`src/rtl/midi_voice_allocator_pkg.sv`:
```
// Shared MIDI constants, FSM encodings and message decode for the voice allocator.
package midi_voice_allocator_pkg;

  localparam int unsigned MSG_W    = 24;
  localparam int unsigned NOTE_W   = 7;
  localparam int unsigned DROP_W   = 8;

  localparam logic [3:0] NIB_NOTE_OFF     = 4'h8;
  localparam logic [3:0] NIB_NOTE_ON      = 4'h9;
  localparam logic [3:0] NIB_CC           = 4'hB;
  localparam logic [6:0] CC_ALL_NOTES_OFF = 7'd123;

  typedef enum logic [1:0] {
    ST_IDLE   = 2'd0,
    ST_DECODE = 2'd1,
    ST_SCAN   = 2'd2,
    ST_COMMIT = 2'd3
  } state_e;

  typedef enum logic [1:0] {
    CMD_NONE     = 2'd0,
    CMD_NOTE_ON  = 2'd1,
    CMD_NOTE_OFF = 2'd2,
    CMD_ALL_OFF  = 2'd3
  } cmd_e;

  typedef struct packed {
    logic [7:0] status;
    logic [7:0] data1;
    logic [7:0] data2;
  } midi_msg_t;

  // Classify a channel-accepted message; Note On with velocity 0 is a Note Off.
  function automatic cmd_e decode_cmd(input midi_msg_t m);
    cmd_e cmd;
    cmd = CMD_NONE;
    case (m.status[7:4])
      NIB_NOTE_ON:  cmd = (m.data2[6:0] != 7'd0) ? CMD_NOTE_ON : CMD_NOTE_OFF;
      NIB_NOTE_OFF: cmd = CMD_NOTE_OFF;
      NIB_CC:       if (m.data1[6:0] == CC_ALL_NOTES_OFF) cmd = CMD_ALL_OFF;
      default:      cmd = CMD_NONE;
    endcase
    return cmd;
  endfunction

endpackage

```
`src/rtl/midi_voice_lru.sv`:
```
// Least-recently-allocated ranking of voices; rank 0 is newest, NUM_VOICES-1 oldest.
module midi_voice_lru
  import midi_voice_allocator_pkg::*;
#(
  parameter int unsigned NUM_VOICES = 4,
  parameter int unsigned IDX_W      = 2
) (
  input  logic             clock,
  input  logic             clr_n,
  input  logic             touch,
  input  logic [IDX_W-1:0] touch_idx,
  output logic [IDX_W-1:0] oldest_idx
);

  logic [IDX_W-1:0] rank_q [NUM_VOICES];

  // Touched voice becomes newest; voices that were newer than it age by one.
  always_ff @(posedge clock or negedge clr_n) begin
    if (!clr_n) begin
      for (int i = 0; i < NUM_VOICES; i++) rank_q[i] <= IDX_W'(i);
    end else if (touch) begin
      for (int i = 0; i < NUM_VOICES; i++) begin
        if (IDX_W'(i) == touch_idx) begin
          rank_q[i] <= '0;
        end else if (rank_q[i] < rank_q[touch_idx]) begin
          rank_q[i] <= rank_q[i] + IDX_W'(1);
        end
      end
    end
  end

  // Locate the voice holding the oldest rank.
  always_comb begin
    oldest_idx = '0;
    for (int i = 0; i < NUM_VOICES; i++) begin
      if (rank_q[i] == IDX_W'(NUM_VOICES - 1)) oldest_idx = IDX_W'(i);
    end
  end

endmodule

```
`src/rtl/midi_voice_allocator.sv`:
```
// Maps channel-filtered MIDI Note On/Off onto a fixed voice pool with retrigger/free/steal policy.
module midi_voice_allocator
  import midi_voice_allocator_pkg::*;
#(
  parameter int unsigned NUM_VOICES = 4,
  parameter int unsigned IDX_W      = 2,
  parameter int unsigned CHANNEL    = 0,
  parameter bit          OMNI       = 1'b0
) (
  input  logic                         clock,
  input  logic                         clr_n,
  input  logic                         msg_valid,
  input  logic [MSG_W-1:0]             msg_bytes,
  output logic                         msg_ready,
  output logic [NUM_VOICES-1:0]        voice_gate,
  output logic [NOTE_W*NUM_VOICES-1:0] voice_note,
  output logic [NOTE_W*NUM_VOICES-1:0] voice_vel,
  output logic                         voice_update,
  output logic [IDX_W-1:0]             voice_update_idx,
  output logic [DROP_W-1:0]            drop_count
);

  state_e                state_q;
  cmd_e                  cmd_q;
  midi_msg_t             msg_q;
  logic                  ready_q;
  logic [NUM_VOICES-1:0] gate_q;
  logic [NOTE_W-1:0]     note_q [NUM_VOICES];
  logic [NOTE_W-1:0]     vel_q  [NUM_VOICES];
  logic                  upd_q;
  logic [IDX_W-1:0]      upd_idx_q;
  logic [DROP_W-1:0]     drop_q;
  logic [IDX_W-1:0]      scan_idx_q;
  logic [IDX_W-1:0]      hit_idx_q;
  logic [IDX_W-1:0]      free_idx_q;
  logic                  hit_found_q;
  logic                  free_found_q;

  logic                  chan_ok_c;
  cmd_e                  dec_cmd_c;
  logic [IDX_W-1:0]      oldest_idx_c;
  logic [IDX_W-1:0]      target_idx_c;
  logic                  touch_c;
  logic                  unused_msg_bits;

  // Data bytes carry 7-bit payloads; the top bit is a don't-care.
  assign unused_msg_bits = ^{msg_q.data1[7], msg_q.data2[7]};

  // Channel filter, command decode and Note On target selection.
  always_comb begin
    chan_ok_c    = OMNI || (msg_q.status[3:0] == 4'(CHANNEL));
    dec_cmd_c    = chan_ok_c ? decode_cmd(msg_q) : CMD_NONE;
    target_idx_c = hit_found_q ? hit_idx_q : (free_found_q ? free_idx_q : oldest_idx_c);
    touch_c      = (state_q == ST_COMMIT) && (cmd_q == CMD_NOTE_ON);
  end

  midi_voice_lru #(
    .NUM_VOICES(NUM_VOICES),
    .IDX_W     (IDX_W)
  ) u_lru (
    .clock     (clock),
    .clr_n     (clr_n),
    .touch     (touch_c),
    .touch_idx (target_idx_c),
    .oldest_idx(oldest_idx_c)
  );

  // Message FSM with registered voice bank, handshake and drop counter.
  always_ff @(posedge clock or negedge clr_n) begin
    if (!clr_n) begin
      state_q      <= ST_IDLE;
      cmd_q        <= CMD_NONE;
      msg_q        <= '0;
      ready_q      <= 1'b1;
      gate_q       <= '0;
      upd_q        <= 1'b0;
      upd_idx_q    <= '0;
      drop_q       <= '0;
      scan_idx_q   <= '0;
      hit_idx_q    <= '0;
      free_idx_q   <= '0;
      hit_found_q  <= 1'b0;
      free_found_q <= 1'b0;
      for (int i = 0; i < NUM_VOICES; i++) begin
        note_q[i] <= '0;
        vel_q[i]  <= '0;
      end
    end else begin
      upd_q <= 1'b0;
      if (msg_valid && !ready_q && (drop_q != '1)) drop_q <= drop_q + DROP_W'(1);
      case (state_q)
        ST_IDLE: begin
          if (msg_valid) begin
            msg_q   <= msg_bytes;
            ready_q <= 1'b0;
            state_q <= ST_DECODE;
          end
        end
        ST_DECODE: begin
          scan_idx_q   <= '0;
          hit_found_q  <= 1'b0;
          free_found_q <= 1'b0;
          cmd_q        <= dec_cmd_c;
          if ((dec_cmd_c == CMD_NOTE_ON) || (dec_cmd_c == CMD_NOTE_OFF)) begin
            state_q <= ST_SCAN;
          end else begin
            if (dec_cmd_c == CMD_ALL_OFF) gate_q <= '0;
            ready_q <= 1'b1;
            state_q <= ST_IDLE;
          end
        end
        ST_SCAN: begin
          if (gate_q[scan_idx_q] && (note_q[scan_idx_q] == msg_q.data1[6:0]) && !hit_found_q) begin
            hit_found_q <= 1'b1;
            hit_idx_q   <= scan_idx_q;
          end
          if (!gate_q[scan_idx_q] && !free_found_q) begin
            free_found_q <= 1'b1;
            free_idx_q   <= scan_idx_q;
          end
          if (scan_idx_q == IDX_W'(NUM_VOICES - 1)) state_q <= ST_COMMIT;
          else scan_idx_q <= scan_idx_q + IDX_W'(1);
        end
        ST_COMMIT: begin
          if (cmd_q == CMD_NOTE_ON) begin
            gate_q[target_idx_c] <= 1'b1;
            note_q[target_idx_c] <= msg_q.data1[6:0];
            vel_q[target_idx_c]  <= msg_q.data2[6:0];
            upd_q                <= 1'b1;
            upd_idx_q            <= target_idx_c;
          end else if (hit_found_q) begin
            gate_q[hit_idx_q] <= 1'b0;
            upd_q             <= 1'b1;
            upd_idx_q         <= hit_idx_q;
          end
          ready_q <= 1'b1;
          state_q <= ST_IDLE;
        end
        default: begin
          ready_q <= 1'b1;
          state_q <= ST_IDLE;
        end
      endcase
    end
  end

  // Pack per-voice registers onto the flat output buses.
  always_comb begin
    voice_note = '0;
    voice_vel  = '0;
    for (int i = 0; i < NUM_VOICES; i++) begin
      voice_note[NOTE_W*i +: NOTE_W] = note_q[i];
      voice_vel[NOTE_W*i +: NOTE_W]  = vel_q[i];
    end
  end

  assign msg_ready        = ready_q;
  assign voice_gate       = gate_q;
  assign voice_update     = upd_q;
  assign voice_update_idx = upd_idx_q;
  assign drop_count       = drop_q;

endmodule

```
`config.mk`:
```
export PLATFORM = asap7
export DESIGN_NAME = midi_voice_allocator
export DESIGN_NICKNAME = d
export VERILOG_FILES = /design/src/rtl/midi_voice_allocator_pkg.sv /design/src/rtl/midi_voice_lru.sv /design/src/rtl/midi_voice_allocator.sv
export SDC_FILE = /design/constraint.sdc
export NUM_CORES = 1
export LEC_CHECK = 0
export BUFFER_PORTS_ARGS = -buffer_cell BUFx4_ASAP7_75t_R
export CORE_UTILIZATION = 53
export CORNER = WC
export DETAILED_ROUTE_END_ITERATION = 16
export PLACE_DENSITY_LB_ADDON = 0.3
export SYNTH_ARGS = -nofsm -noshare
export SYNTH_HDL_FRONTEND = slang
export SYNTH_SLANG_ARGS = --single-unit
```
`constraint.sdc`:
```
# times in ps, capacitances in fF
create_clock -name clock -period 450 [get_ports clock]
set_input_delay 67.5 -clock clock [delete_from_list [all_inputs] [get_ports clock]]
set_output_delay 67.5 -clock clock [all_outputs]
set_load 0.5 [all_outputs]
```
After elaboration in Yosys (flattened, before gate mapping)

Cells that the tools add are included.

Register bits: 114
Input bits: 27
Logic and storage cells: 175

$add $sub $neg: 6
Order comparisons: 12
Equal/unequal tests: 28
Multiplexer cells: 56
Bitwise operators: 5
Reductions and logical operators: 41

Operators by type and width:

| cell                                                                          | count |
|---|---|
| 28-bit bitwise mux                                                            | 2 |
| 2-bit two-way mux                                                             | 23 |
| 2-bit AND reduction                                                           | 13 |
| 7-bit two-way mux                                                             | 3 |
| 2-bit equality test (second input constant)                                   | 8 |
| 4-bit two-way mux                                                             | 4 |
| 7-bit binary-select mux with 2-bit select                                     | 1 |
| 7-bit demux with 2-bit select                                                 | 1 |
| 2-bit != test (second input constant)                                         | 7 |
| 2-bit nonzero test                                                            | 7 |
| 4-bit equality test (second input constant)                                   | 3 |
| 1-bit two-way mux                                                             | 11 |
| 2-bit by 1-bit adder with 2-bit output (second input constant)                | 5 |
| 1-bit logical AND                                                             | 9 |
| 2-bit by 3-bit less-than comparator with 1-bit output (second input constant) | 3 |
| 8-bit by 1-bit adder with 8-bit output (second input constant)                | 1 |
| 2-bit less-than comparator                                                    | 4 |
| 8-bit != test (second input constant)                                         | 1 |
| 2-bit one-hot mux with 4 select lines                                         | 1 |
| 4-bit one-hot mux with 2 select lines                                         | 1 |
| 7-bit equality test                                                           | 1 |
| 7-bit equality test (second input constant)                                   | 1 |
| 7-bit nonzero test                                                            | 1 |
| 2-bit by 1-bit equality test with 1-bit output (second input constant)        | 3 |
| other kinds (24)                                                              | 34 |

Longest topological paths before layout

Gate-level depths: netlist of the first run.

Word-level depth: 13
Gate-level depth with buffers: 10
Mapped depth without buffers: 7

Hierarchy

A second synthesis of the first run with hierarchy kept.

Cell total of the unflattened synthesis: 622
Area total of the unflattened synthesis: 88.807 um^2

Modules (own cells, without submodules):

| module               | instances | cells an instance | area each (um^2) | seq. area each (um^2) |
|---|---|---|---|---|
| midi_voice_allocator | 1         | 553               | 79.694           | 40.182 |
| midi_voice_lru       | 1         | 69                | 9.112            | 3.033 |

Least setup slack after synthesis of the first run

OpenSTA, ideal clock, no wires.

Kind: register to register
From: register hit_found_q
To: register vel_q, in the netlist voice_vel[21]
Arrival: 482.3 ps
Data required time: 415.9 ps
Path slack: -66.4 ps
Stages on the path, launching flop included: 9
Path through: DFFASRHQNx1 > OA211x2 > OAI21x1 > AND3x1 > BUFx3 > AND3x1 > BUFx3 > BUFx3 > OA21x2

Word-level cells in the longest chain between the ends: 7
Elaborated cells on any way between the ends: 8

RTL lines:

| element                                                                                                                                 | line                        | source |
|---|---|---|
| start, declared                                                                                                                         | midi_voice_allocator.sv:36  | `logic hit_found_q;` |
| start signal, assigned                                                                                                                  | midi_voice_allocator.sv:82  | `hit_found_q <= 1'b0;` |
| start signal, assigned                                                                                                                  | midi_voice_allocator.sv:101 | `hit_found_q <= 1'b0;` |
| start signal, assigned                                                                                                                  | midi_voice_allocator.sv:114 | `hit_found_q <= 1'b1;` |
| 2-bit two-way mux *                                                                                                                     | midi_voice_allocator.sv:53  | `target_idx_c = hit_found_q ? hit_idx_q : (free_found_q ? free_idx_q : oldest_idx_c);` |
| 2-bit inverter with 3-bit output (implied by the code) *                                                                                | midi_voice_allocator.sv:128 | `vel_q[target_idx_c] <= msg_q.data2[6:0];` |
| 3-bit greater-or-equal comparator (implied by the code) / 3-bit by 1-bit less-than comparator with 1-bit output (equally long branches) | midi_voice_allocator.sv:128 |  |
| 1-bit logical AND (implied by the code)                                                                                                 | midi_voice_allocator.sv:128 |  |
| 7-bit two-way mux (implied by the code)                                                                                                 | midi_voice_allocator.sv:128 |  |
| 7-bit demux with 2-bit select *                                                                                                         | midi_voice_allocator.sv:128 |  |
| 28-bit bitwise mux *                                                                                                                    | midi_voice_allocator.sv:128 |  |
| end signal, assigned by index                                                                                                           | midi_voice_allocator.sv:128 |  |
| end, declared                                                                                                                           | midi_voice_allocator.sv:29  | `logic [NOTE_W-1:0] vel_q [NUM_VOICES];` |

Mark *: on every way between the ends. The rest lies on a longest branch, timed or not.
A chain may end at the register's enable or synchronous reset.

Final worst setup path of the first run

From: register hit_found_q
To: register u_lru.rank_q[2] in the netlist's numbering

Word-level cells in the longest chain between the ends: 8
Elaborated cells on any way between the ends: 10

RTL lines:

| element                                                | line                       | source |
|---|---|---|
| 2-bit two-way mux *                                    | midi_voice_allocator.sv:53 |  |
| 2-bit inverter with 3-bit output (implied by the code) | midi_voice_lru.sv:25       | `end else if (rank_q[i] < rank_q[touch_idx]) begin` |
| 2-bit binary-select mux with 2-bit select              | midi_voice_lru.sv:25       |  |
| 2-bit two-way mux (implied by the code) (2 in a row)   | midi_voice_lru.sv:25       |  |
| 2-bit less-than comparator                             | midi_voice_lru.sv:25       |  |
| 2-bit nonzero test (no source line)                    | n/a                        |  |
| 2-bit AND reduction (no source line)                   | n/a                        |  |
| end signal, assigned by index                          | midi_voice_lru.sv:26       | `rank_q[i] <= rank_q[i] + IDX_W'(1);` |
| end, declared                                          | midi_voice_lru.sv:15       | `logic [IDX_W-1:0] rank_q [NUM_VOICES];` |

Mark *: on every way between the ends. The rest lies on a longest branch, timed or not. The select of a mux whose other input is x is not followed.

==> results of run 1 <==
## cell usage after synthesis, drive strengths merged
cell	number	share of area
AND3	13	0.013
OR3	19	0.019
AND2	9	0.0095
BUF	50	0.046
OR4	4	0.0046
TIEHI	1	0.00049
OA211	15	0.020
AND5	1	0.0013
AO221	2	0.0033
OAI22	1	0.0016
AOI221	4	0.0092
AO211	3	0.0078
NOR2	35	0.034
XOR2	8	0.014
AO32	4	0.0052
AO21	54	0.053
OA33	1	0.0016
NOR3	2	0.0036
OR2	4	0.0042
AOI21	12	0.016
OA21	70	0.080
NAND3	2	0.0051
OAI21	5	0.0065
INV	97	0.048
AO22	2	0.0029
NAND2	83	0.082
DFFASRHQN	114	0.48
XNOR2	5	0.0090
AND4	11	0.013
AO33	1	0.0016
## kinds of logic (layout without fill, tap and decap cells)
logic type | Yosys count | after routing | synth area share
DFF | 114 | 114 | 0.484
and+or+nand+nor | 183 | 185 | 0.190
buffers and inverters | 147 | 327 | 0.0938
AOI/OAI and AO/OA | 174 | 174 | 0.208
other | 1 | 114 | 0.000490
xor gates and xnor gates | 13 | 13 | 0.0234
## layout make-up
type                            count  area (um2)  area share
Sequential cell                   114        43.2       0.367
Multi-Input combinational cell    372        38.8       0.329
Timing Repair Buffer              199        18.7       0.159
Tie cell                          114        4.99      0.0423
Clock buffer                       25        4.58      0.0389
Inverter                           97        4.30      0.0365
Tap cell                           94        2.74      0.0233
Clock inverter                      6       0.510     0.00433
## worst max path at each step
stage	startpoint	to	slack, ps	cells past startpoint
final	hit_found_q$_DFFE_PN0P_	u_lru.rank_q[2]$_DFFE_PN0P_	-30	9
after global routing	hit_found_q$_DFFE_PN0P_	u_lru.rank_q[7]$_DFFE_PN0P_	-38	10
after CTS	hit_found_q$_DFFE_PN0P_	u_lru.rank_q[7]$_DFFE_PN0P_	-24	10
after detailed placement	hit_found_q$_DFFE_PN0P_	u_lru.rank_q[1]$_DFFE_PN1P_	-53	8
after global placement	hit_found_q$_DFFE_PN0P_	voice_note[9]$_DFFE_PN0P_	-40	6
after floorplan	hit_found_q$_DFFE_PN0P_	u_lru.rank_q[0]$_DFFE_PN1P_	-45	8
## cell usage in the layout, fill, tap and decap left out, drive strengths merged
cell,Yosys,final
AND2,9,9
AND3,13,14
AND4,11,11
AND5,1,1
AO21,54,54
AO211,3,3
AO22,2,2
AO221,2,2
AO32,4,4
AO33,1,1
AOI21,12,12
AOI221,4,4
BUF,50,224
DFFASRHQN,114,114
INV,97,103
NAND2,83,83
NAND3,2,3
NOR2,35,35
NOR3,2,2
OA21,70,70
OA211,15,15
OA33,1,1
OAI21,5,5
OAI22,1,1
OR2,4,4
OR3,19,19
OR4,4,4
TIEHI,1,114
XNOR2,5,5
XOR2,8,8
## per-layer routing
metal	vias to the layer above	global-route usage	share of wire
M1	2503	-	-
M2	3749	0.245	0.35
M3	486	0.216	0.51
M4	82	0.0334	0.11
M5	0	0.0305	0.029
M6	0	0	0
M7	-	0	0
## power breakdown
group / internal [mW] / switching (mW)
logic: 0.0821 / 0.0698
clock network: 0.167 / 0.0974
registers: 0.180 / 0.0207
## state kept, by name (all words and copies together), names as in the netlist, 2 cells and up
signal,cells
voice_note,28
voice_vel,28
msg_q,22
drop_count,8
u_lru.rank_q,8
voice_gate,4
cmd_q,2
free_idx_q,2
hit_idx_q,2
scan_idx_q,2
state_q,2
voice_update_idx,2
## what timing repair did
item / in CTS / in global routing
hold buffers: 26 / 0
setup endpoints to repair: 67 / 70
hold endpoints to repair: 72 / 0
setup buffers: 8 / 2
cloned: 2 / 0
resized for setup: 16 / 9
pin swaps: 14 / 9
## worst max-delay path, stage by stage, from the launching register on
cell,delay [ps]
DFFASRHQNx1,90
BUFx3,40
INVx4,15
OR3x2,62
BUFx6f,35
NAND3x2,34
AO211x2,59
NAND2x2,22
OA211x2,51
OA33x2,57
## stage by stage
stage               setup TNS (ps)  worst slack (ps)  hold WS [ps]
global route                 -1612             -37.5          2.96
detailed placement           -1581             -53.5          86.3
CTS                           -552             -24.5          8.16
floorplan                    -1356             -45.4          24.7
global placement             -1090             -40.1          84.0
finish                        -991             -29.6          7.33
==> results.sh, run 1 <==
export IMPL_outcome="complete, but fails checks"
export IMPL_violations="setup timing"
export IMPL_grt_pass1_wl_mm=3.10
export IMPL_syn_area_um2=89.2
export IMPL_cts_root_buffer="BUFx4"
export IMPL_max_vdd_ir_drop_mv=2.38
export IMPL_hold_viol_final=0
export IMPL_rsz0062_at_grt="true"
export IMPL_ys_warnings_count=1
export IMPL_clock_skew_ps=9.46
export IMPL_fin_area_um2=118
export IMPL_drive_above_1_share=0.395
export IMPL_power_leakage_nw=1560
export IMPL_m3_wirelength_um=990
export IMPL_drt_m2_wl_um=687
export IMPL_dieArea_um2=224
export IMPL_drtPass1Iterations=4
export IMPL_synth_cell_type_count=40
export IMPL_drc_errors=0
export IMPL_num_antenna_cells=0
export IMPL_reg2reg_to="u_lru.rank_q[2]$_DFFE_PN0P_"
export IMPL_drt_iter0_markers=169
export IMPL_portBuffers=96
export IMPL_cellPowerDensity_nw_per_um2=5250
export IMPL_wl_m4_um=216
export IMPL_fin_crit_sh=1.07
export IMPL_pin_count=99
export IMPL_antenna_left=0
export IMPL_final_cells=1021
export IMPL_worstSetupPathType="flop to flop"
export IMPL_cts_buffer_depth=2
export IMPL_clock_sinks=114
export IMPL_overflow=0
export IMPL_final_core_util=0.719
export IMPL_max_freq_ghz=2.08
export IMPL_start_util=0.545
export IMPL_area_delta_synth_final_pct=32.1
export IMPL_cap_viol_max_count=0
export IMPL_crit_path_max_fanout=6
export IMPL_syn_area_per_cell_um2=0.141
export IMPL_ys_seq_area_frac=0.484
export IMPL_coreArea_um2=164
export IMPL_period_needed_ps=480
export IMPL_route_vias_total=6820
export IMPL_cp_end_kind="flop"
export IMPL_std_cell_rows=47
export IMPL_worst_pin_slew_ps=161
export IMPL_path_clk_slew_ps=20
export IMPL_required_ps=559
export IMPL_reg2reg_from="hit_found_q$_DFFE_PN0P_"
export IMPL_slew_headroom=0.496
export IMPL_cp_start_kind="flop"
export IMPL_maxSlewViolCount=0
export IMPL_wl_per_cell_um=1.91
export IMPL_final_nets=942
export IMPL_grt_pass1_vias=6328
export IMPL_die_y_um=15.0
export IMPL_grt_max_degree=45
export IMPL_setup_ws_ps=-29.6
export IMPL_syn_inst=632
export IMPL_critPathArrivalTime_ps=589
export IMPL_dp_cells=952
export IMPL_die_w_um=15.0
export IMPL_rrSetupSlack_ps=-30
export IMPL_dp_hpwl_mm=1.38
export IMPL_routabilityCongestion=0.568
export IMPL_fin_total_pwr_uw=619
export IMPL_synth_seq_cells=114
export IMPL_grt_total_usage=0.107
export IMPL_placed_cell_area_um2=109
export IMPL_nFillCells=811
export IMPL_htreeDepth=4
export IMPL_cts_buffers=17
export IMPL_setup_viol=67
export IMPL_drt_wl_total_mm=1.95
export IMPL_hp_class="input pin to asynchronous set/reset pin"
export IMPL_r2r_cells=9
export IMPL_vias_per_cell=6.68
export IMPL_clk_latency_ps=124
export IMPL_cts_tree="built"
Note: power is estimated with default switching activity, not from simulation.
==> run 2: changes to the inputs <==
TNS_END_PERCENT = 50   (was not set)
==> run 2 against run 1 <==
  * The run still ends with setup timing unresolved
  * Global-route usage is 0.32 points lower
  * Sequential power hardly changed
  * Critical endpoint unchanged
  * Setup slack improved by 2.6 ps
  * Cell count shrank 1.5%
  * Largest cell class unchanged
==> results.sh, run 2 (synthesis gave the netlist of run 1 again) <==
export IMPL_outcome="complete, but fails checks"
export IMPL_violations="setup timing"
export IMPL_grtUsagem3=0.206
export IMPL_clock_skew_ps=7.83
export IMPL_fin_crit_sh=1.06
export IMPL_p_int_uw=425
export IMPL_clk_latency_ps=125
export IMPL_cp_start_kind="flop"
export IMPL_grt_max_degree=45
export IMPL_worstSetupPathType="flop to flop"
export IMPL_route_vias_total=6595
export IMPL_reg2reg_to="u_lru.rank_q[2]$_DFFE_PN0P_"
export IMPL_critPathMaxStageDelay_ps=92
export IMPL_antenna_left=0
export IMPL_wl_per_cell_um=1.84
export IMPL_cts_buffer_depth=2
export IMPL_power_leakage_nw=1500
export IMPL_multi_input_area_um2=37.9
export IMPL_cellPowerDensity_nw_per_um2=5290
export IMPL_power_switching_uw=185
export IMPL_slowest_stage="DFFASRHQNx1"
export IMPL_portBuffers=96
export IMPL_vias_per_cell=6.56
export IMPL_routabilityCongestion=0.594
export IMPL_coreArea_um2=164
export IMPL_path_clk_slew_ps=21
export IMPL_grt_pass1_wl_mm=2.97
export IMPL_nFillCells=755
export IMPL_busiest_layer="M2"
export IMPL_r2r_cells=8
export IMPL_die_w_um=15.0
export IMPL_grt_use_m4=0.0386
export IMPL_hp_class="input pin to flop"
export IMPL_power_frac_clock=0.441
export IMPL_seq_area_um2=43.2
export IMPL_die_y_um=15.0
export IMPL_htreeDepth=4
export IMPL_setup_tns_final_ps=-565
export IMPL_crit_path_max_fanout=13
export IMPL_reg2reg_from="hit_found_q$_DFFE_PN0P_"
export IMPL_grt_pass1_vias=6018
export IMPL_max_freq_ghz=2.10
export IMPL_std_cell_rows=47
export IMPL_overflow=0
export IMPL_clock_sinks=114
export IMPL_maxSlewViolCount=0
export IMPL_crit_end="u_lru.rank_q[2]$_DFFE_PN0P_"
export IMPL_final_cell_mix="DFFASRHQNx1 (114), TIEHIx1 (114), INVx1 (96), BUFx4 (96), NAND2x1 (80)"
export IMPL_drt_iter0_markers=158
export IMPL_seqPwrFrac=0.330
export IMPL_area_delta_synth_final_pct=29.5
export IMPL_slew_headroom=0.258
export IMPL_dieArea_um2=224
export IMPL_gr_usage_m2=0.237
export IMPL_period_needed_ps=477
export IMPL_num_antenna_cells=0
export IMPL_worstPathCellList="BUFx3, INVx4, OR3x2, NAND3x2, AO211x2, NAND2x2, OA211x2, OA33x2"
export IMPL_critical_path_startpoint="hit_found_q$_DFFE_PN0P_"
export IMPL_drtPass1Iterations=4
export IMPL_drive_above_1_share=0.384
export IMPL_setup_ws_ps=-27.0
export IMPL_worst_pin_slew_ps=238
export IMPL_switching_share=0.302
export IMPL_holdWs_ps=9.98
export IMPL_final_nets=926
export IMPL_cp_end_kind="flop"
export IMPL_hold_viol_final=0
export IMPL_rrSetupSlack_ps=-27
export IMPL_pin_count=99
export IMPL_hp_start="msg_bytes[5]"
export IMPL_start_util=0.545
export IMPL_power_share_combinational=0.229
export IMPL_cts_tree="built"
export IMPL_drt_wl_total_mm=1.85
export IMPL_required_ps=561
export IMPL_rsz0062_at_grt="true"
export IMPL_cap_viol_max_count=0
export IMPL_drc_errors=0
export IMPL_cts_buffers=17
export IMPL_critPathArrivalTime_ps=588
export IMPL_setup_viol=64
export IMPL_grt_total_usage=0.104
export IMPL_cts_root_buffer="BUFx4"
export IMPL_max_vdd_ir_drop_mv=2.05
export IMPL_dp_hpwl_mm=1.35
-- run 2: changes by cell type in the layout (fill, tap and decap cells not counted), moves of 2 or more --
cell | previous run | this run
INVx3 | 1 | 3
BUFx6f | 15 | 4
AND3x2 | 0 | 2
BUFx2 | 77 | 75
BUFx10 | 20 | 22
BUFx8 | 1 | 3
AND3x4 | 5 | 0
AND3x1 | 9 | 11
INVx4 | 6 | 3
BUFx3 | 11 | 8
-- run 2: repair_timing --
item	4_1_cts	5_1_grt
pin swaps	11	3
hold buffers	27	0
setup buffers	3	0
hold endpoints to repair	70	0
resized for setup	9	5
gates cloned	0	0
setup endpoints to repair	67	69
-- run 2: layer usage --
| metal | share of wire | wire (um) | vias up |
|---|---|---|---|
| M7 | 0 | 0 | - |
| M6 | 0 | 0 | 0 |
| M5 | 0.026 | 49 | 0 |
| M4 | 0.11 | 207 | 78 |
| M3 | 0.50 | 922 | 474 |
| M2 | 0.36 | 672 | 3575 |
| M1 | - | - | 2468 |
-- run 2: power by group through the flow --
stage | clock [mW] | sequential (mW) | combinational (mW)
2_1_floorplan | 0 | 0.197 | 0.101
5_1_grt | 0.281 | 0.203 | 0.148
3_3_place_gp | 0 | 0.204 | 0.132
4_1_cts | 0.271 | 0.202 | 0.140
6_report | 0.270 | 0.202 | 0.140
3_5_place_dp | 0 | 0.205 | 0.134
-- run 2: area by class of cell --
| type | count | area share |
|---|---|---|
| Clock inverter | 6 | 0.00429 |
| Inverter | 97 | 0.0371 |
| Timing Repair Buffer | 185 | 0.149 |
| Tie cell | 114 | 0.0432 |
| Sequential cell | 114 | 0.374 |
| Tap cell | 94 | 0.0237 |
| Clock buffer | 26 | 0.0409 |
| Multi-Input combinational cell | 370 | 0.328 |
-- run 2: worst min path at each step --
stage,slack [ps],to,depth (start not counted)
detailed placement,85,voice_gate[3]$_DFFE_PN0P_,1
global route,2,msg_q[0]$_DFFE_PN0P_,3
global placement,84,voice_gate[3]$_DFFE_PN0P_,1
CTS,9,msg_q[5]$_DFFE_PN0P_,3
floorplan,25,msg_ready$_DFFE_PN1P_,0
finish,10,msg_q[5]$_DFFE_PN0P_,3
-- run 2: worst max-delay path: cells and delay by family, from the launching register on --
family / cells / cell delay [ps]
compound gates: 3 / 172
simple gates: 3 / 144
buf+inv: 2 / 53
flops: 1 / 92
-- run 2: metrics by stage --
stage                     std cells  setup WS [ps]   util  power, mW  instance area [um2]
after floorplan                 745          -45.4      -      0.298                 95.2
after global placement          944          -15.6  0.657      0.337                  108
after detailed placement        944          -26.5  0.657      0.339                  108
after CTS                      1006          -24.3  0.704      0.612                  115
after global routing           1006          -38.9  0.705      0.632                  116
final                          1006          -27.0  0.705      0.612                  116
==> run 3: changes to the inputs <==
ABC_AREA = 1   (was not set)
CORE_UTILIZATION = 55   (was 53)
clock period = 475 ps   (was 450 ps; I/O delays follow)
==> run 3 against run 2 <==
  * The flow still finishes with violations (setup timing)
  * Routed wire length increased by 6.4%
  * Power increased by 4.2%
  * Combinational power increased by 29%
  * Via count increased by 6.4%
  * Core utilization increased by 4.6 points
  * Synthesized cell count increased by 9.5%
  * First-iteration DRC count increased by 13%
  * Synthesized area increased by 4.6%
  * Global-route usage increased by 0.51 points
  * Critical path type unchanged
  * Critical endpoint is now u_lru.rank_q[6]$_DFFE_PN0P_
  * Highest routed layer unchanged
==> results.sh, run 3 <==
export IMPL_outcome="complete, but fails checks"
export IMPL_violations="setup timing"
export IMPL_rsz0062_at_grt="true"
export IMPL_drt_iter0_markers=179
export IMPL_ys_warnings_count=1
export IMPL_hold_viol_final=0
export IMPL_drtPass1Iterations=4
export IMPL_htreeDepth=4
export IMPL_cp_end_kind="flop"
export IMPL_wl_m4_um=202
export IMPL_final_nets=1027
export IMPL_clock_skew_ps=8.04
export IMPL_clock_sinks=114
export IMPL_drt_m2_wl_um=707
export IMPL_cts_root_buffer="BUFx4"
export IMPL_setup_viol=51
export IMPL_std_cell_rows=47
export IMPL_cap_viol_max_count=0
export IMPL_synth_commonest_cells="INVx1 (119), AO21x1 (117), DFFASRHQNx1 (114), NOR2x1 (114), NAND2x1 (55)"
export IMPL_synth_seq_cells=114
export IMPL_synth_most_common_cell="INVx1"
export IMPL_reg2reg_from="u_lru.rank_q[2]$_DFFE_PN0P_"
export IMPL_route_vias_total=7015
export IMPL_wl_per_cell_um=1.78
export IMPL_top_layer="M5"
export IMPL_synth_area_top_cells="DFFASRHQNx1 (46%), AO21x1 (11%), NOR2x1 (11%)"
export IMPL_clk_latency_ps=123
export IMPL_cts_buffers=17
export IMPL_synth_top_area_frac=0.463
export IMPL_syn_area_um2=93.3
export IMPL_critical_path_startpoint="u_lru.rank_q[2]$_DFFE_PN0P_"
export IMPL_fin_area_um2=123
export IMPL_drive_above_1_share=0.292
export IMPL_synth_cell_type_count=31
export IMPL_dp_hpwl_mm=1.49
export IMPL_dieArea_um2=226
export IMPL_synth_compound_area_frac=0.190
export IMPL_crit_path_max_fanout=4
export IMPL_max_freq_ghz=1.97
export IMPL_maxSlewViolCount=0
export IMPL_die_w_um=15.0
export IMPL_drc_errors=0
export IMPL_grt_total_usage=0.109
export IMPL_antenna_left=0
export IMPL_required_ps=563
export IMPL_synth_fa_ha_area_frac=0
export IMPL_vias_per_cell=6.34
export IMPL_coreArea_um2=164
export IMPL_pin_count=99
export IMPL_cp_start_kind="flop"
export IMPL_grt_max_degree=65
export IMPL_placed_cell_area_um2=115
export IMPL_area_delta_synth_final_pct=32.4
export IMPL_overflow=0
export IMPL_grt_pass1_wl_mm=3.19
export IMPL_synth_async_reset_ratio=1.00
export IMPL_m3_wirelength_mm=1.00
export IMPL_drt_wl_total_mm=1.97
export IMPL_start_util=0.567
export IMPL_path_clk_slew_ps=22
export IMPL_routabilityCongestion=0.588
export IMPL_pre_cts_ws_ps=-26.7
export IMPL_multi_input_area_um2=41.9
export IMPL_syn_area_per_cell_um2=0.135
export IMPL_setup_ws_ps=-33.5
export IMPL_synth_xor_area_frac=0.0189
export IMPL_cts_tree="built"
export IMPL_hp_class="input pin to asynchronous set/reset pin"
export IMPL_num_antenna_cells=0
export IMPL_layout_commonest_cell="AO21x1"
export IMPL_nFillCells=762
export IMPL_syn_inst=692
export IMPL_seq_area_um2=43.2
export IMPL_final_cell_mix="AO21x1 (116), INVx1 (115), DFFASRHQNx1 (114), TIEHIx1 (114), NOR2x1 (113)"
export IMPL_synthSimpleGateAreaFrac=0.239
export IMPL_ys_seq_area_frac=0.463
export IMPL_portBuffers=96
export IMPL_die_y_um=15.0
export IMPL_critPathArrivalTime_ps=597
export IMPL_power_leakage_nw=1660
export IMPL_synthFlopType="DFFASRHQNx1"
export IMPL_synth_comb_area_leader="simple AND/OR/NAND/NOR gates"
export IMPL_slew_headroom=0.377
export IMPL_cellPowerDensity_nw_per_um2=5160
export IMPL_worstSetupPathType="flop to flop"
export IMPL_worst_pin_slew_ps=200
export IMPL_fin_crit_sh=1.07
export IMPL_cts_buffer_depth=2
export IMPL_synth_area_leader_cell="DFFASRHQNx1"
export IMPL_max_vdd_ir_drop_mv=2.18
export IMPL_period_needed_ps=508
export IMPL_grt_pass1_vias=6589
-- run 3: changes by cell type after synthesis, sizes merged, moves of 15 or more --
cell / previous run / this run
NOR2: 35 / 114
AO21: 54 / 117
OA21: 70 / 9
INV: 97 / 124
BUF: 50 / 32
NAND2: 83 / 65
OR3: 19 / 4
-- run 3: final cells by class --
class / instances / share of cell area
inverter: 124 / 0.0451
tie: 114 / 0.0404
sequential: 114 / 0.350
clock buffer: 24 / 0.0384
timing repair buffer: 208 / 0.159
clock inverter: 8 / 0.00602
tap: 94 / 0.0222
multi-input combinational: 421 / 0.339
-- run 3: worst paths after layout --
path / slack, ps / cells past startpoint / end
max in group asynchronous: 303 / 3 / voice_vel[14]$_DFFE_PN0P_
setup / recovery: -33 / 13 / u_lru.rank_q[6]$_DFFE_PN0P_
setup reg to reg: -33 / 13 / u_lru.rank_q[6]$_DFFE_PN0P_
hold / removal: 2 / 2 / drop_count[1]$_DFFE_PN0P_
min in group clock: 14 / 2 / state_q[0]$_DFFE_PN0P_
hold reg to reg: 95 / 1 / voice_gate[3]$_DFFE_PN0P_
-- run 3: worst max-delay path: stages (launching register included) --
cell and delay, ps:
DFFASRHQNx1 93, NOR2x1 36, BUFx2 38, NOR2x1 19
OAI21x1 30, BUFx6f 36, AOI21x1 18, OAI21x1 25
NAND2x2 36, AOI21x1 27, BUFx3 38, AOI21x1 26
NAND2x1 28, NAND2x2 21
-- run 3: logic make-up (layout without fill, tap and decap cells) --
family	after synthesis	after routing
DFF	114	114
buffers and inverters	156	364
xor gates and xnor gates	11	11
and+or+nand+nor	229	229
other	1	114
AOI/OAI and AO/OA	181	181
-- run 3: per-stage QoR --
step	setup TNS, ps	total power, mW	std cells	util	hold slack [ps]
floorplan	-2257	0.310	805	-	28.4
global route	-1542	0.655	1107	0.751	3.34
finish	-642	0.637	1107	0.751	2.48
CTS	-273	0.635	1104	0.747	6.83
detailed placement	-271	0.363	1042	0.699	95.6
global placement	-123	0.359	1042	0.699	92.9
-- run 3: layer usage --
| layer | vias to the layer above | global-route usage |
|---|---|---|
| M1 | 2682 | - |
| M2 | 3796 | 0.249 |
| M3 | 460 | 0.221 |
| M4 | 77 | 0.0332 |
| M5 | 0 | 0.0308 |
| M6 | 0 | 0 |
| M7 | - | 0 |
-- run 3: repair_timing --
action,4_1_cts,5_1_grt
gates cloned,0,1
setup endpoints to repair,52,59
hold buffers,23,0
hold endpoints to repair,78,0
gates resized for setup,11,8
pin swaps,21,8
setup buffers,7,2
-- run 3: where the power goes --
| part | internal, mW | total [mW] | switching [mW] | leakage, nW |
|---|---|---|---|---|
| clock | 0.168 | 0.267 | 0.0986 | 110 |
| combinational | 0.0848 | 0.180 | 0.0942 | 1320 |
| sequential | 0.171 | 0.190 | 0.0186 | 222 |
| total | 0.424 | 0.637 | 0.211 | 1660 |
